==> src/rtl/alu_div_iter.sv <==
// rtl/alu_div_iter.sv - iterative restoring divider/remainder unit for the EX-stage ALU
module alu_div_iter #(
  parameter int WIDTH = 32,
  parameter int STEPS = 1
) (
  input  logic             core_clk,
  input  logic             rst,
  input  logic             enable_i,
  input  logic [1:0]       operator_i,
  input  logic [WIDTH-1:0] operand_a_i,
  input  logic [WIDTH-1:0] operand_b_i,
  input  logic             ex_ready_i,
  input  logic             flush_i,
  output logic [WIDTH-1:0] result_o,
  output logic             ready_o,
  output logic             busy_o
);

  localparam int ITER = WIDTH / STEPS;
  localparam int CW   = $clog2(ITER + 1);

  typedef enum logic [1:0] {
    IDLE,
    DIVIDE,
    FINISH
  } state_t;

  state_t state_q, state_d;

  logic [WIDTH:0]   rem_q;
  logic [WIDTH-1:0] quo_q;
  logic [WIDTH-1:0] dvs_q;
  logic [CW-1:0]    cnt_q;
  logic [1:0]       op_q;
  logic             negq_q;
  logic             negr_q;
  logic             special_q;

  logic             sign_a;
  logic             sign_b;
  logic [WIDTH-1:0] abs_a;
  logic [WIDTH-1:0] abs_b;
  logic             div_zero;
  logic             sgn_ovf;

  logic [WIDTH:0]   rem_step;
  logic [WIDTH-1:0] quo_step;
  logic [WIDTH:0]   r_v;
  logic [WIDTH-1:0] q_v;
  logic [WIDTH+1:0] diff;

  logic [WIDTH-1:0] q_out;
  logic [WIDTH-1:0] r_out;

  // Operand conditioning at capture: magnitudes for signed ops and early-out detection on raw operands
  always_comb begin
    sign_a   = operator_i[0] & operand_a_i[WIDTH-1];
    sign_b   = operator_i[0] & operand_b_i[WIDTH-1];
    abs_a    = sign_a ? (-operand_a_i) : operand_a_i;
    abs_b    = sign_b ? (-operand_b_i) : operand_b_i;
    div_zero = (operand_b_i == '0);
    sgn_ovf  = operator_i[0] &&
               (operand_a_i == {1'b1, {(WIDTH-1){1'b0}}}) &&
               (operand_b_i == '1);
  end

  // STEPS restoring steps per cycle; the dividend shifts out of quo_q MSB-first as quotient bits shift in
  always_comb begin
    r_v  = rem_q;
    q_v  = quo_q;
    diff = '0;
    for (int i = 0; i < STEPS; i++) begin
      r_v  = {r_v[WIDTH-1:0], q_v[WIDTH-1]};
      q_v  = {q_v[WIDTH-2:0], 1'b0};
      diff = {1'b0, r_v} - {2'b0, dvs_q};
      if (!diff[WIDTH+1]) begin
        r_v    = diff[WIDTH:0];
        q_v[0] = 1'b1;
      end
    end
    rem_step = r_v;
    quo_step = q_v;
  end

  // State register
  always_ff @(posedge core_clk or posedge rst) begin
    if (rst) begin
      state_q <= IDLE;
    end else begin
      state_q <= state_d;
    end
  end

  // Next-state logic and outputs; flush overrides every other transition
  always_comb begin
    state_d  = state_q;
    ready_o  = 1'b0;
    busy_o   = (state_q != IDLE);
    result_o = '0;
    q_out    = (op_q[0] && negq_q && !special_q) ? (-quo_q) : quo_q;
    r_out    = (op_q[0] && negr_q && !special_q) ? (-rem_q[WIDTH-1:0]) : rem_q[WIDTH-1:0];
    case (state_q)
      IDLE: begin
        if (enable_i) state_d = DIVIDE;
      end
      DIVIDE: begin
        if (cnt_q == CW'(1)) state_d = FINISH;
      end
      FINISH: begin
        ready_o  = 1'b1;
        result_o = op_q[1] ? r_out : q_out;
        if (ex_ready_i) state_d = IDLE;
      end
      default: state_d = IDLE;
    endcase
    if (flush_i) state_d = IDLE;
  end

  // Datapath: capture in IDLE, iterate in DIVIDE; early-out results are preloaded and
  // held for a single DIVIDE cycle so they surface one edge after the accept edge
  always_ff @(posedge core_clk or posedge rst) begin
    if (rst) begin
      rem_q     <= '0;
      quo_q     <= '0;
      dvs_q     <= '0;
      cnt_q     <= '0;
      op_q      <= '0;
      negq_q    <= 1'b0;
      negr_q    <= 1'b0;
      special_q <= 1'b0;
    end else begin
      case (state_q)
        IDLE: begin
          if (enable_i && !flush_i) begin
            op_q      <= operator_i;
            negq_q    <= sign_a ^ sign_b;
            negr_q    <= sign_a;
            dvs_q     <= abs_b;
            special_q <= div_zero | sgn_ovf;
            if (div_zero) begin
              quo_q <= '1;
              rem_q <= {1'b0, operand_a_i};
              cnt_q <= CW'(1);
            end else if (sgn_ovf) begin
              quo_q <= operand_a_i;
              rem_q <= '0;
              cnt_q <= CW'(1);
            end else begin
              quo_q <= abs_a;
              rem_q <= '0;
              cnt_q <= CW'(ITER);
            end
          end
        end
        DIVIDE: begin
          if (!special_q) begin
            rem_q <= rem_step;
            quo_q <= quo_step;
          end
          cnt_q <= cnt_q - CW'(1);
        end
        default: begin
        end
      endcase
    end
  end

endmodule

==> config.mk <==
export PLATFORM = asap7
export DESIGN_NAME = alu_div_iter
export DESIGN_NICKNAME = d
export VERILOG_FILES = /design/src/rtl/alu_div_iter.sv
export SDC_FILE = /design/constraint.sdc
export NUM_CORES = 1
export LEC_CHECK = 0
export ABC_AREA = 0
export BUFFER_PORTS_ARGS = -buffer_cell BUFx2_ASAP7_75t_R
export CAP_MARGIN = 20
export CORE_MARGIN = 1
export CORE_UTILIZATION = 56
export CORNER = WC
export CTS_CLUSTER_SIZE = 28
export DETAILED_ROUTE_END_ITERATION = 8
export PLACE_DENSITY = 0.92
export SLEW_MARGIN = 30
export SYNTH_ARGS = -nofsm -noshare
export SYNTH_HDL_FRONTEND = slang
export SYNTH_SLANG_ARGS = --single-unit
==> constraint.sdc <==
# times in ps, capacitances in fF
create_clock -name core_clk -period 670 [get_ports core_clk]
set_input_delay 33.5 -clock core_clk [delete_from_list [all_inputs] [get_ports core_clk]]
set_output_delay 33.5 -clock core_clk [all_outputs]
set_load 5 [all_outputs]
==> results by group, run 1 <==
Run status
  – Status: finished, violations left
  – Failing checks: setup timing

Timing
  – Worst-Margin Slew: between 200 and 250 ps
  – Final worst path period need: 764 ps
  – Fin Setup TNS: -1123 ps
  – Skew final: 11.2 ps
  – Final setup violation count: 18
  – Max-slew headroom: 0.366
  – Final hold violations: 0
  – Final Max Tran Viols: 0
  – Unrepaired setup endpoints after global routing: yes
  – Fmax: between 1000 and 1500 MHz
  – Final worst slack: -94.3 ps
  – Final Cycle Share: 1.14

Critical path
  – Critical path type: register to primary output
  – Critical Path Fanout Max: 6
  – WP data required: 637 ps
  – Setup crit end kind: primary output
  – Startpoint Class: register
  – Critical path arrival: ~730 ps

Clocking
  – Clock sinks: roughly 110
  – CTS Buf Count: 9
  – Worst-skew pair later-pin latency: between 100 and 150 ps
  – Worst-path clk slew: ~55 ps
  – Root Driver: BUFx4
  – TritonCTS clock tree: done
  – H-tree depth: 3
  – Clock Path Buffers: 2

Yosys
  – Post-synth ARST share: 1.00
  – Ys flop type: DFFASRHQNx1
  – YS warnings: 1
  – Register area share after synthesis: 0.244
  – Mapped cell area: ~170 um^2
  – Synthesized flop and latch total: about 110
  – Most frequent cell after synthesis: AO21x1
  – Yosys top cell area share: 0.244
  – Top post-synthesis cells by area: DFFASRHQNx1 24%, XNOR2x2 13%, OA21x2 7.1%
  – Syn avg cell area: roughly 0.13 um^2
  – Cell variety after synth: slightly above 40
  – Leading area contributor after synthesis: DFFASRHQNx1
  – Post-synthesis cell count: 1,329
  – Synth cell count leaders: 137 x AO21x1, 135 x XNOR2x2, 118 x OA21x2, 109 x DFFASRHQNx1

Global route
  – First-pass GRT wire length: 6400 um
  – Grt M3 use: 0.271
  – M4 Use GR: 0.0312
  – Vias in the first global route: about 13,000
  – Largest net degree at the start of global routing: 63
  – GRT Residual Overflow: 0
  – GR peak layer: M2
  – GRT Util Overall: 0.132
  – M2 GRT Util: 0.321

Final layout
  – Antenna diodes: 0
  – Final nets: about 1,700
  – Layout area overhead: 17.9%
  – Reg area: 41.3 um^2
  – Finished Core Util: 0.665
  – Ratio of cells with drive above 1 in the final layout: 0.497
  – Multi-input gate area: ~120 um^2
  – Fillers: ~1,400

Detailed routing
  – M4 wire length: approximately 660 um
  – ANT nets after route: 0
  – DR iter-0 viols: roughly 430
  – DR DRC count: 0
  – WL M3: slightly above 2000 um
  – Via density: about 8
  – Drt pass-1 iters: 4
  – DR WL/cell: between 2 and 2.5 um
  – M2 Wirelength: approximately 1300 um
  – Vias: 14,352
  – Routed wire length: about 4100 um

Floorplan
  – Chip width: roughly 19 um
  – Die Y: between 15 and 20 um
  – Placement Rows: between 60 and 70
  – Core area: roughly 300 um^2
  – DIE AREA: 375 um^2
  – Ports: 105
  – Initial Utilization: 0.564

Power
  – Pwr per Cell Area: around 6800 mW/mm^2
  – Logic pwr share: 0.700
  – Pint: around 780 uW
  – Sw Ratio: 0.425
  – Clock Power Share: 0.062
  – Flop pwr share: 0.238
  – Switch Pwr: 577 uW
  – Peak supply drop: around 2.7 mV
  – LEAKAGE: between 2000 and 2500 nW

Place
  – Hpwl dp: around 3200 um
  – Routability cong.: about 0.63
  – Port Buffers: 104

Worst hold path
  – HP Class: input pin to register

Job
  – # Max-Cap Violations: 0
==> cell type report <==
class / instances / share of cell area
multi-input cells: 1054 / 0.599
flip-flops and latches: 109 / 0.207
repair buffers: 312 / 0.125
tie cells: 109 / 0.0239
well taps: 128 / 0.0187
inverters: 63 / 0.0143
clock inverters: 7 / 0.00717
clock buffers: 9 / 0.00461
==> logic make-up after synthesis <==
group,share of synthesized area
buffers and inverters,0.0604
AO/OA/AOI/OAI,0.297
flip-flops,0.244
adder cells (fa/ha/maj),0.00819
AND/OR/NAND/NOR,0.225
other,0.000259
XOR/XNOR,0.165
==> final timing paths <==
kind	start	endpoint	slack [ps]	cells after the start
max	rem_q[3]	result_o[26]	-94	11
min	ex_ready_i	state_q[1]	3	5
max reg2reg	rem_q[3]	rem_q[29]	2	12
min reg2reg	quo_q[19]	quo_q[19]	96	1
max in group asynchronous	rst	quo_q[19]	485	5
min in group asynchronous	rst	dvs_q[2]	6	4
==> registers in the layout, indices dropped and copies added, names as in the netlist <==
| signal | flops |
|---|---|
| special_q | 1 |
| dvs_q | 32 |
| state_q | 2 |
| negr_q | 1 |
| rem_q | 32 |
| cnt_q | 6 |
| op_q | 2 |
| negq_q | 1 |
| quo_q | 32 |
==> repair_timing <==
item | CTS | global route
setup buffers | 7 | 11
gates resized for setup | 57 | 19
pin swaps | 17 | 17
endpoints found under the hold margin | 102 | 5
setup endpoints to repair | 21 | 38
hold buffers | 61 | 5
==> critical path, stage by stage (launching register included) <==
cell and delay, ps:
DFFASRHQNx1 102, AND5x2 70, AND4x2 59, AND5x2 52, AND4x2 53, AND4x2 69
AND3x2 53, NOR2x1 17, OR4x1 65, NAND2x1 23, AO21x2 31, BUFx6f 29
==> metal layers <==
metal / vias up / part of all wire
M5: 0 / 0.018
M7: - / 0
M3: 1300 / 0.49
M1: 5317 / -
M2: 7653 / 0.33
M6: 0 / 0
M4: 82 / 0.16
==> power groups by stage <==
stage | registers (mW) | logic [mW] | clock network, mW
after detailed placement | 0.325 | 0.924 | 0
final | 0.323 | 0.952 | 0.0841
after global routing | 0.327 | 0.986 | 0.0880
after global placement | 0.322 | 0.907 | 0
after CTS | 0.320 | 0.937 | 0.0837
after floorplan | 0.312 | 0.794 | 0
==> stage by stage <==
| step | hold slack (ps) | total power [mW] | worst slack, ps | instances | instance area (um^2) |
|---|---|---|---|---|---|
| 6_report | 2.59 | 1.36 | -94.3 | 1791 | 199 |
| 5_1_grt | 0.219 | 1.40 | -112 | 1791 | 199 |
| 4_1_cts | 0.0337 | 1.34 | -96.5 | 1777 | 198 |
| 3_5_place_dp | 76.5 | 1.25 | -27.1 | 1693 | 189 |
| 3_3_place_gp | 76.2 | 1.23 | -19.9 | 1693 | 189 |
| 2_1_floorplan | 43.1 | 1.11 | -2.73 | 1437 | 175 |
==> placed cells by master, fill, tap and decap left out, types with 16 or more instances in the layout <==
cell type	n
XOR2x2	38
DFFASRHQNx1	109
OA211x2	30
AO221x1	41
OA21x2	118
XNOR2x2	135
OAI21x1	51
BUFx3	16
AND3x1	81
OR3x1	70
NAND2x1	61
TIEHIx1	109
AO21x1	133
AND4x1	16
AND2x2	96
BUFx6f	26
BUFx2	267
OR2x2	25
AOI21x1	24
INVx1	59
Note: power is estimated with default switching activity, not from simulation.
==> run 2, diff against run 1 <==
--- a/config.mk
+++ b/config.mk
@@ -14,6 +14,7 @@
 export CTS_CLUSTER_SIZE = 28
 export DETAILED_ROUTE_END_ITERATION = 8
 export PLACE_DENSITY = 0.92
+export RECOVER_POWER = 100
 export SLEW_MARGIN = 30
 export SYNTH_ARGS = -nofsm -noshare
 export SYNTH_HDL_FRONTEND = slang
==> run 2 against run 1 <==
Effect of this change:
- the run ends with slew limit, setup timing unresolved
- combinational power hardly changed
- sequential power hardly changed
- wire length is 0.15% lower
- sequential cell count stayed put
- setup slack worse by 1.8 ps
- clock power hardly changed
- sequential share of layout area hardly changed
- cell count stayed put
- utilization is 0.083 points lower
- final area is 0.12% lower
- largest power group unchanged
- die area stayed put
- worst hold slack better by 0.78 ps
==> results by group, run 2 (synthesis gave the netlist of run 1 again) <==
Global route
  – Vias in the first global route: 12,766 (unchanged)
  – GRT Util Overall: 0.132 (unchanged)
  – First-pass GRT wire length: 6400 um (unchanged)
  – Largest net degree at the start of global routing: 63 (unchanged)
  – GRT Residual Overflow: 0 (unchanged)

Timing
  – Final Max Tran Viols: 171 (+171)
  – Final worst path period need: 766 ps (+1.75 ps)
  – Final hold violations: 0 (unchanged)
  – Worst-Margin Slew: 653 ps (+450 ps)
  – Unrepaired setup endpoints after global routing: yes
  – Final Cycle Share: 1.14 (+0.00262)
  – Fmax: 1310 MHz (-0.23%)
  – Final setup violation count: 18 (unchanged)
  – Max-slew headroom: -1.04 (-1.41)
  – Final worst slack: -96.1 ps (-1.75 ps)
  – Skew final: 12.1 ps (+0.901 ps)

Critical path
  – Worst path cell trace: AND5x2 > AND4x2 > AND5x2 > AND4x2 > AND4x2 > AND3x2 > NOR2x1 > OR4x1 > NAND2x1 > AO21x2 > BUFx6f
  – CP bufs+invs: 1 (unchanged)
  – WP data required: 637 ps (about the same)
  – Critical path type: register to primary output
  – Startpoint Class: register
  – CP most frequent cell: AND4x2
  – Setup crit end kind: primary output
  – Critical Path Fanout Max: 6 (unchanged)
  – Critical path's slowest cell: DFFASRHQNx1
  – Largest delay contributor family on the critical path: simple AND/OR/NAND/NOR gates
  – Crit path launch: rem_q[3]
  – Worst r2r src: rem_q[3]
  – Slowest stage delay, CP: 103 ps (about the same)
  – Critical path arrival: 733 ps (+2 ps)

Detailed routing
  – DR DRC count: 0 (unchanged)
  – ANT nets after route: 0 (unchanged)
  – Vias: 14,374 (+0.15%)
  – Via density: 8.03 (+0.15%)
  – DR iter-0 viols: 399 (-7.0%)
  – DR WL/cell: 2.28 um (-0.15%)
  – Drt pass-1 iters: 4 (unchanged)
  – Routed wire length: 4080 um (-0.15%)

Final layout
  – Commonest non-fill, non-tap cell in the layout: BUFx2
  – Fillers: 1,419 (+0.071%)
  – Layout area overhead: 17.8%
  – Multi-input gate area: 119 um^2 (unchanged)
  – Final nets: 1,730 (unchanged)
  – Finished Core Util: 0.665 (-0.000827)
  – Biggest regs: dvs_q x32, quo_q x32, rem_q x32
  – Ratio of cells with drive above 1 in the final layout: 0.496 (-0.000601)
  – Antenna diodes: 0 (unchanged)
  – Reg area: 41.3 um^2 (unchanged)
  – Commonest non-fill, non-tap cells in the layout: 271 x BUFx2, 135 x XNOR2x2, 133 x AO21x1

Floorplan
  – Placement Rows: 64 (unchanged)
  – Die Y: 19.4 um (unchanged)
  – Core area: 300 um^2 (unchanged)
  – Chip width: 19.4 um (unchanged)
  – Initial Utilization: 0.564 (unchanged)
  – DIE AREA: 375 um^2 (unchanged)
  – Ports: 105 (unchanged)

Run status
  – Failing checks: slew limit, setup timing
  – Status: finished, violations left

Clocking
  – Root Driver: BUFx4
  – Worst-skew pair later-pin latency: 107 ps (about the same)
  – CTS Buf Count: 9 (unchanged)
  – Clock sinks: 109 (unchanged)
  – Clock Path Buffers: 2 (unchanged)
  – H-tree depth: 3 (unchanged)
  – TritonCTS clock tree: done
  – Worst-path clk slew: 56 ps (about the same)

Job
  – # Max-Cap Violations: 0 (unchanged)

Power
  – Peak supply drop: 2.70 mV (+0.29%)
  – Pwr per Cell Area: 6830 mW/mm^2 (about the same)
  – LEAKAGE: 2240 nW (-0.34%)
  – Pwr Total: 1.36 mW (about the same)

Place
  – Routability cong.: 0.626 (unchanged)
  – Hpwl dp: 3220 um (unchanged)
  – Port Buffers: 104 (unchanged)
  – DP Worst Slack: -27.1 ps (unchanged)

Worst hold path
  – HP Class: input pin to register
  – Hold_sp: ex_ready_i
[run 2: worst paths after layout]
| path | endpoint | slack (ps) | cells past startpoint |
|---|---|---|---|
| min reg2reg | quo_q[19] | 94 | 1 |
| max in group asynchronous | quo_q[19] | 112 | 5 |
| max reg2reg | rem_q[29] | 2 | 12 |
| max | result_o[26] | -96 | 11 |
| min | state_q[1] | 3 | 5 |
| min in group asynchronous | dvs_q[2] | 148 | 4 |
[run 2: area by class of cell]
cell class | instances | area share
inverter | 63 | 0.0141
sequential | 109 | 0.208
clock buffer | 9 | 0.00461
multi-input combinational | 1054 | 0.599
tap | 128 | 0.0187
tie | 109 | 0.0239
timing repair buffer | 312 | 0.125
clock inverter | 7 | 0.00718
[run 2: power breakdown]
part	total [mW]	leakage, nW	switching [mW]	internal [mW]
Sequential	0.324	267	0.0848	0.238
Combinational	0.951	1940	0.433	0.516
Clock	0.0839	28.5	0.0582	0.0257
[run 2: repair_timing]
action                                  4_1_cts  5_1_grt
resized for setup                            57       19
setup buffers                                 7       11
hold buffers                                 61        5
pin swaps                                    17       17
endpoints found under the setup margin       21       38
hold endpoints to repair                    102        5
[run 2: worst register-to-register path, stage delays in order, from the launching register on]
cell,delay (ps)
DFFASRHQNx1,103
BUFx2,57
INVx1,31
AO22x1,49
AO32x1,50
AO21x2,50
AO21x2,46
BUFx2,40
AO221x1,54
XNOR2x2,45
OR3x1,45
AO21x1,34
AOI22x1,24
[run 2: metrics by stage]
| step | std cells | setup TNS [ps] | area (um^2) | hold slack (ps) |
|---|---|---|---|---|
| after global placement | 1693 | -54.5 | 189 | 76.2 |
| after CTS | 1777 | -1048 | 198 | 0.0337 |
| after global routing | 1791 | -1510 | 199 | 0.219 |
| after floorplan | 1437 | -6.19 | 175 | 43.1 |
| final | 1791 | -1139 | 199 | 3.38 |
| after detailed placement | 1693 | -90.1 | 189 | 76.5 |
[run 2: layer usage]
metal / global-route usage / wire, um / vias to the layer above
M7: 0 / 0 / -
M6: 0 / 0 / 0
M5: 0.0193 / 69 / 0
M4: 0.0312 / 692 / 82
M3: 0.271 / 2010 / 1393
M2: 0.321 / 1300 / 7582
M1: - / - / 5317
==> run 3, diff against run 2 <==
--- a/config.mk
+++ b/config.mk
@@ -11,7 +11,7 @@
 export CORE_MARGIN = 1
 export CORE_UTILIZATION = 56
 export CORNER = WC
-export CTS_CLUSTER_SIZE = 28
+export CTS_CLUSTER_SIZE = 30
 export DETAILED_ROUTE_END_ITERATION = 8
 export PLACE_DENSITY = 0.92
 export RECOVER_POWER = 100
==> constraint.sdc (replaced) <==
# times in ps, capacitances in fF
create_clock -name core_clk -period 670 [get_ports core_clk]
set_input_delay 134 -clock core_clk [delete_from_list [all_inputs] [get_ports core_clk]]
set_output_delay 134 -clock core_clk [all_outputs]
set_load 5 [all_outputs]
==> run 3 against run 2 <==
Effect of this change:
- the flow still finishes with violations (slew limit, setup timing)
- clock-buffer cell count increased by 1
- cell count decreased by 0.84%
- worst hold slack improved by 52 ps
- clock skew decreased by 3.4 ps
- wire length increased by 3.8%
- sequential cell count unchanged
- fmax decreased by 11%
- utilization increased by 0.20 points
- non-clock buffer count decreased by 14
- die area unchanged
- register-to-register slack got worse by 35 ps
- final area increased by 0.30%
- largest cell class unchanged
- largest power group unchanged
- highest routed layer is now M6
==> results by group, run 3 (synthesis gave the netlist of run 1 again) <==
Place
  – Routability cong.: 0.618 (-1.2%)
  – Port Buffers: 104 (unchanged)
  – DP Worst Slack: -101 ps (-74.2 ps)
  – Hpwl dp: 3290 um (+2.3%)
  – Placed Cells: 1,736 (+2.5%)

Critical path
  – CP bufs+invs: 1 (unchanged)
  – CP most frequent cell: AND4x2
  – Slowest stage delay, CP: 100 ps (-2 ps)
  – Largest delay contributor family on the critical path: simple AND/OR/NAND/NOR gates
  – Worst path cell trace: AND5x2 > AND5x2 > AND4x2 > AND4x2 > AND4x2 > AND4x1 > OR3x1 > AND3x1 > AO21x1 > AND2x4 > BUFx6f
  – Critical path arrival: 722 ps (-11 ps)
  – Critical path type: register to primary output
  – Worst r2r src: rem_q[5]
  – Setup crit end kind: primary output
  – Startpoint Class: register
  – Worst R2R Path Depth: 13 (+1)
  – Critical path's slowest cell: DFFASRHQNx1
  – R2R setup slack: -32 ps (-35 ps)
  – Critical Path Fanout Max: 3 (-3)
  – WP data required: 536 ps (-100 ps)
  – Crit Reg-Reg Endpoint: rem_q[23]

Global route
  – GRT Util Overall: 0.136 (+0.00373)
  – First-pass GRT wire length: 6500 um (+1.6%)
  – GRT Residual Overflow: 0 (unchanged)
  – Vias in the first global route: 12,726 (-0.31%)
  – Largest net degree at the start of global routing: 64 (+1.6%)

Timing
  – Final worst slack: -186 ps (-90.0 ps)
  – Final Max Tran Viols: 154 (-9.9%)
  – Final worst path period need: 856 ps (+90.0 ps)
  – Max-slew headroom: -0.374 (+0.666)
  – Worst-Margin Slew: 440 ps (-213 ps)
  – Fmax: 1170 MHz (-11%)
  – Skew final: 8.79 ps (-3.36 ps)
  – Final setup violation count: 49 (+31)
  – Unrepaired setup endpoints after global routing: yes
  – Final Cycle Share: 1.28 (+0.134)
  – Final hold violations: 0 (unchanged)

Power
  – Pwr per Cell Area: 6920 mW/mm^2 (+1.4%)
  – Peak supply drop: 2.47 mV (-8.3%)
  – Pint: 798 uW (+2.2%)
  – LEAKAGE: 2340 nW (+4.4%)
  – Logic pwr share: 0.712 (+0.012)
  – Flop pwr share: 0.228 (-0.010)
  – Switch Pwr: 583 uW (+1.1%)
  – Clock Power Share: 0.059 (-0.003)
  – Sw Ratio: 0.421 (-0.00278)

Detailed routing
  – Vias: 14,455 (+0.56%)
  – Routed wire length: 4230 um (+3.8%)
  – WL M3: 2090 um (+3.9%)
  – M2 Wirelength: 1310 um (+0.15%)
  – DR WL/cell: 2.38 um (+4.7%)
  – ANT nets after route: 0 (unchanged)
  – DR DRC count: 0 (unchanged)
  – Drt pass-1 iters: 4 (unchanged)
  – M4 wire length: 746 um (+7.8%)
  – Via density: 8.14 (+1.4%)
  – DR iter-0 viols: 466 (+17%)

Clocking
  – CTS Hold Bufs: 0 (-100%)
  – Worst-path clk slew: 50 ps (-6 ps)
  – Clock Path Buffers: 2 (unchanged)
  – Clock sinks: 109 (unchanged)
  – H-tree depth: 3 (unchanged)
  – Root Driver: BUFx4
  – CTS Buf Count: 9 (unchanged)
  – Worst-skew pair later-pin latency: 106 ps (about the same)
  – TritonCTS clock tree: done

Floorplan
  – Initial Utilization: 0.564 (unchanged)
  – Core area: 300 um^2 (unchanged)
  – Die Y: 19.4 um (unchanged)
  – DIE AREA: 375 um^2 (unchanged)
  – Ports: 105 (unchanged)
  – Placement Rows: 64 (unchanged)
  – Chip width: 19.4 um (unchanged)

Worst hold path
  – Hold Path Depth: 2 (-3)
  – Min-Delay Endpoint: op_q[1]
  – HP Class: input pin to register
  – Hold_sp: operator_i[1]

Final layout
  – Commonest non-fill, non-tap cell in the layout: BUFx2
  – Antenna diodes: 0 (unchanged)
  – Commonest non-fill, non-tap cells in the layout: 225 x BUFx2, 135 x XNOR2x2, 134 x AO21x1
  – Layout Cells excl Fill: 1,776 (-0.84%)
  – Biggest regs: dvs_q x32, quo_q x32, rem_q x32
  – Final nets: 1,716 (-0.81%)
  – Layout area overhead: 18.1%
  – Ratio of cells with drive above 1 in the final layout: 0.492 (-0.00459)

Run status
  – Status: finished, violations left
  – Failing checks: slew limit, setup timing

Job
  – # Max-Cap Violations: 0 (unchanged)
-- run 3: cell count changes in the layout (fill, tap and decap cells not counted), sizes merged --
cell	previous run	this run
BUF	321	308
CKINVDC	3	1
-- run 3: worst max-delay path by stage --
stage	slack, ps	end	from	cells after the start
after floorplan	-102	result_o[28]	rem_q[0]	11
after global placement	-95	quo_q[29]	operand_a_i[4]	11
after detailed placement	-101	quo_q[29]	operand_a_i[4]	11
after CTS	-186	result_o[23]	rem_q[0]	11
after global routing	-205	result_o[25]	rem_q[3]	11
final	-186	result_o[25]	rem_q[4]	11
-- run 3: routing by layer --
layer	GRT usage	share of wire	vias up
M3	0.282	0.49	1352
M7	0	0	-
M5	0.0243	0.020	6
M6	0	0.00071	0
M1	-	-	5287
M2	0.323	0.31	7723
M4	0.0326	0.18	87
-- run 3: layout make-up --
class	instances	area (um^2)
multi-input combinational	1054	119
fill	1361	99.8
sequential	109	41.3
timing repair buffer	298	25.7
tie	109	4.77
tap	128	3.73
inverter	63	2.83
clock buffer	10	1.12
clock inverter	5	0.744
-- run 3: what timing repair did --
item,CTS,global route
gates cloned,4,0
gates resized for setup,113,25
setup buffers,13,13
endpoints found under the setup margin,45,62
pin swaps,21,25
-- run 3: power by group through the flow --
stage               logic, mW  clock network [mW]  registers [mW]
detailed placement      0.943                   0           0.317
floorplan               0.799                   0           0.312
CTS                     0.965              0.0816           0.313
finish                  0.985              0.0818           0.316
global placement        0.926                   0           0.314
global route             1.02              0.0860           0.320
-- run 3: worst register-to-register path, stage by stage, from the launching register on --
cell and delay (ps):
DFFASRHQNx1 111, BUFx2 42, BUFx6f 32, XNOR2x2 60, AND2x2 35, AO32x1 44
AO21x1 44, BUFx2 37, AO21x1 39, OR3x1 58, AO21x1 41, XNOR2x2 47
AND5x1 61, OR3x1 26
-- run 3: through the flow --
| step | hold slack (ps) | power (mW) | area (um^2) | util | TNS [ps] |
|---|---|---|---|---|---|
| floorplan | 88.9 | 1.11 | 176 | - | -3992 |
| global placement | 96.6 | 1.24 | 192 | 0.643 | -4305 |
| finish | 55.3 | 1.38 | 200 | 0.667 | -3369 |
| detailed placement | 97.9 | 1.26 | 193 | 0.643 | -4813 |
| global route | 48.8 | 1.42 | 200 | 0.667 | -4157 |
| CTS | 43.4 | 1.36 | 199 | 0.665 | -3256 |
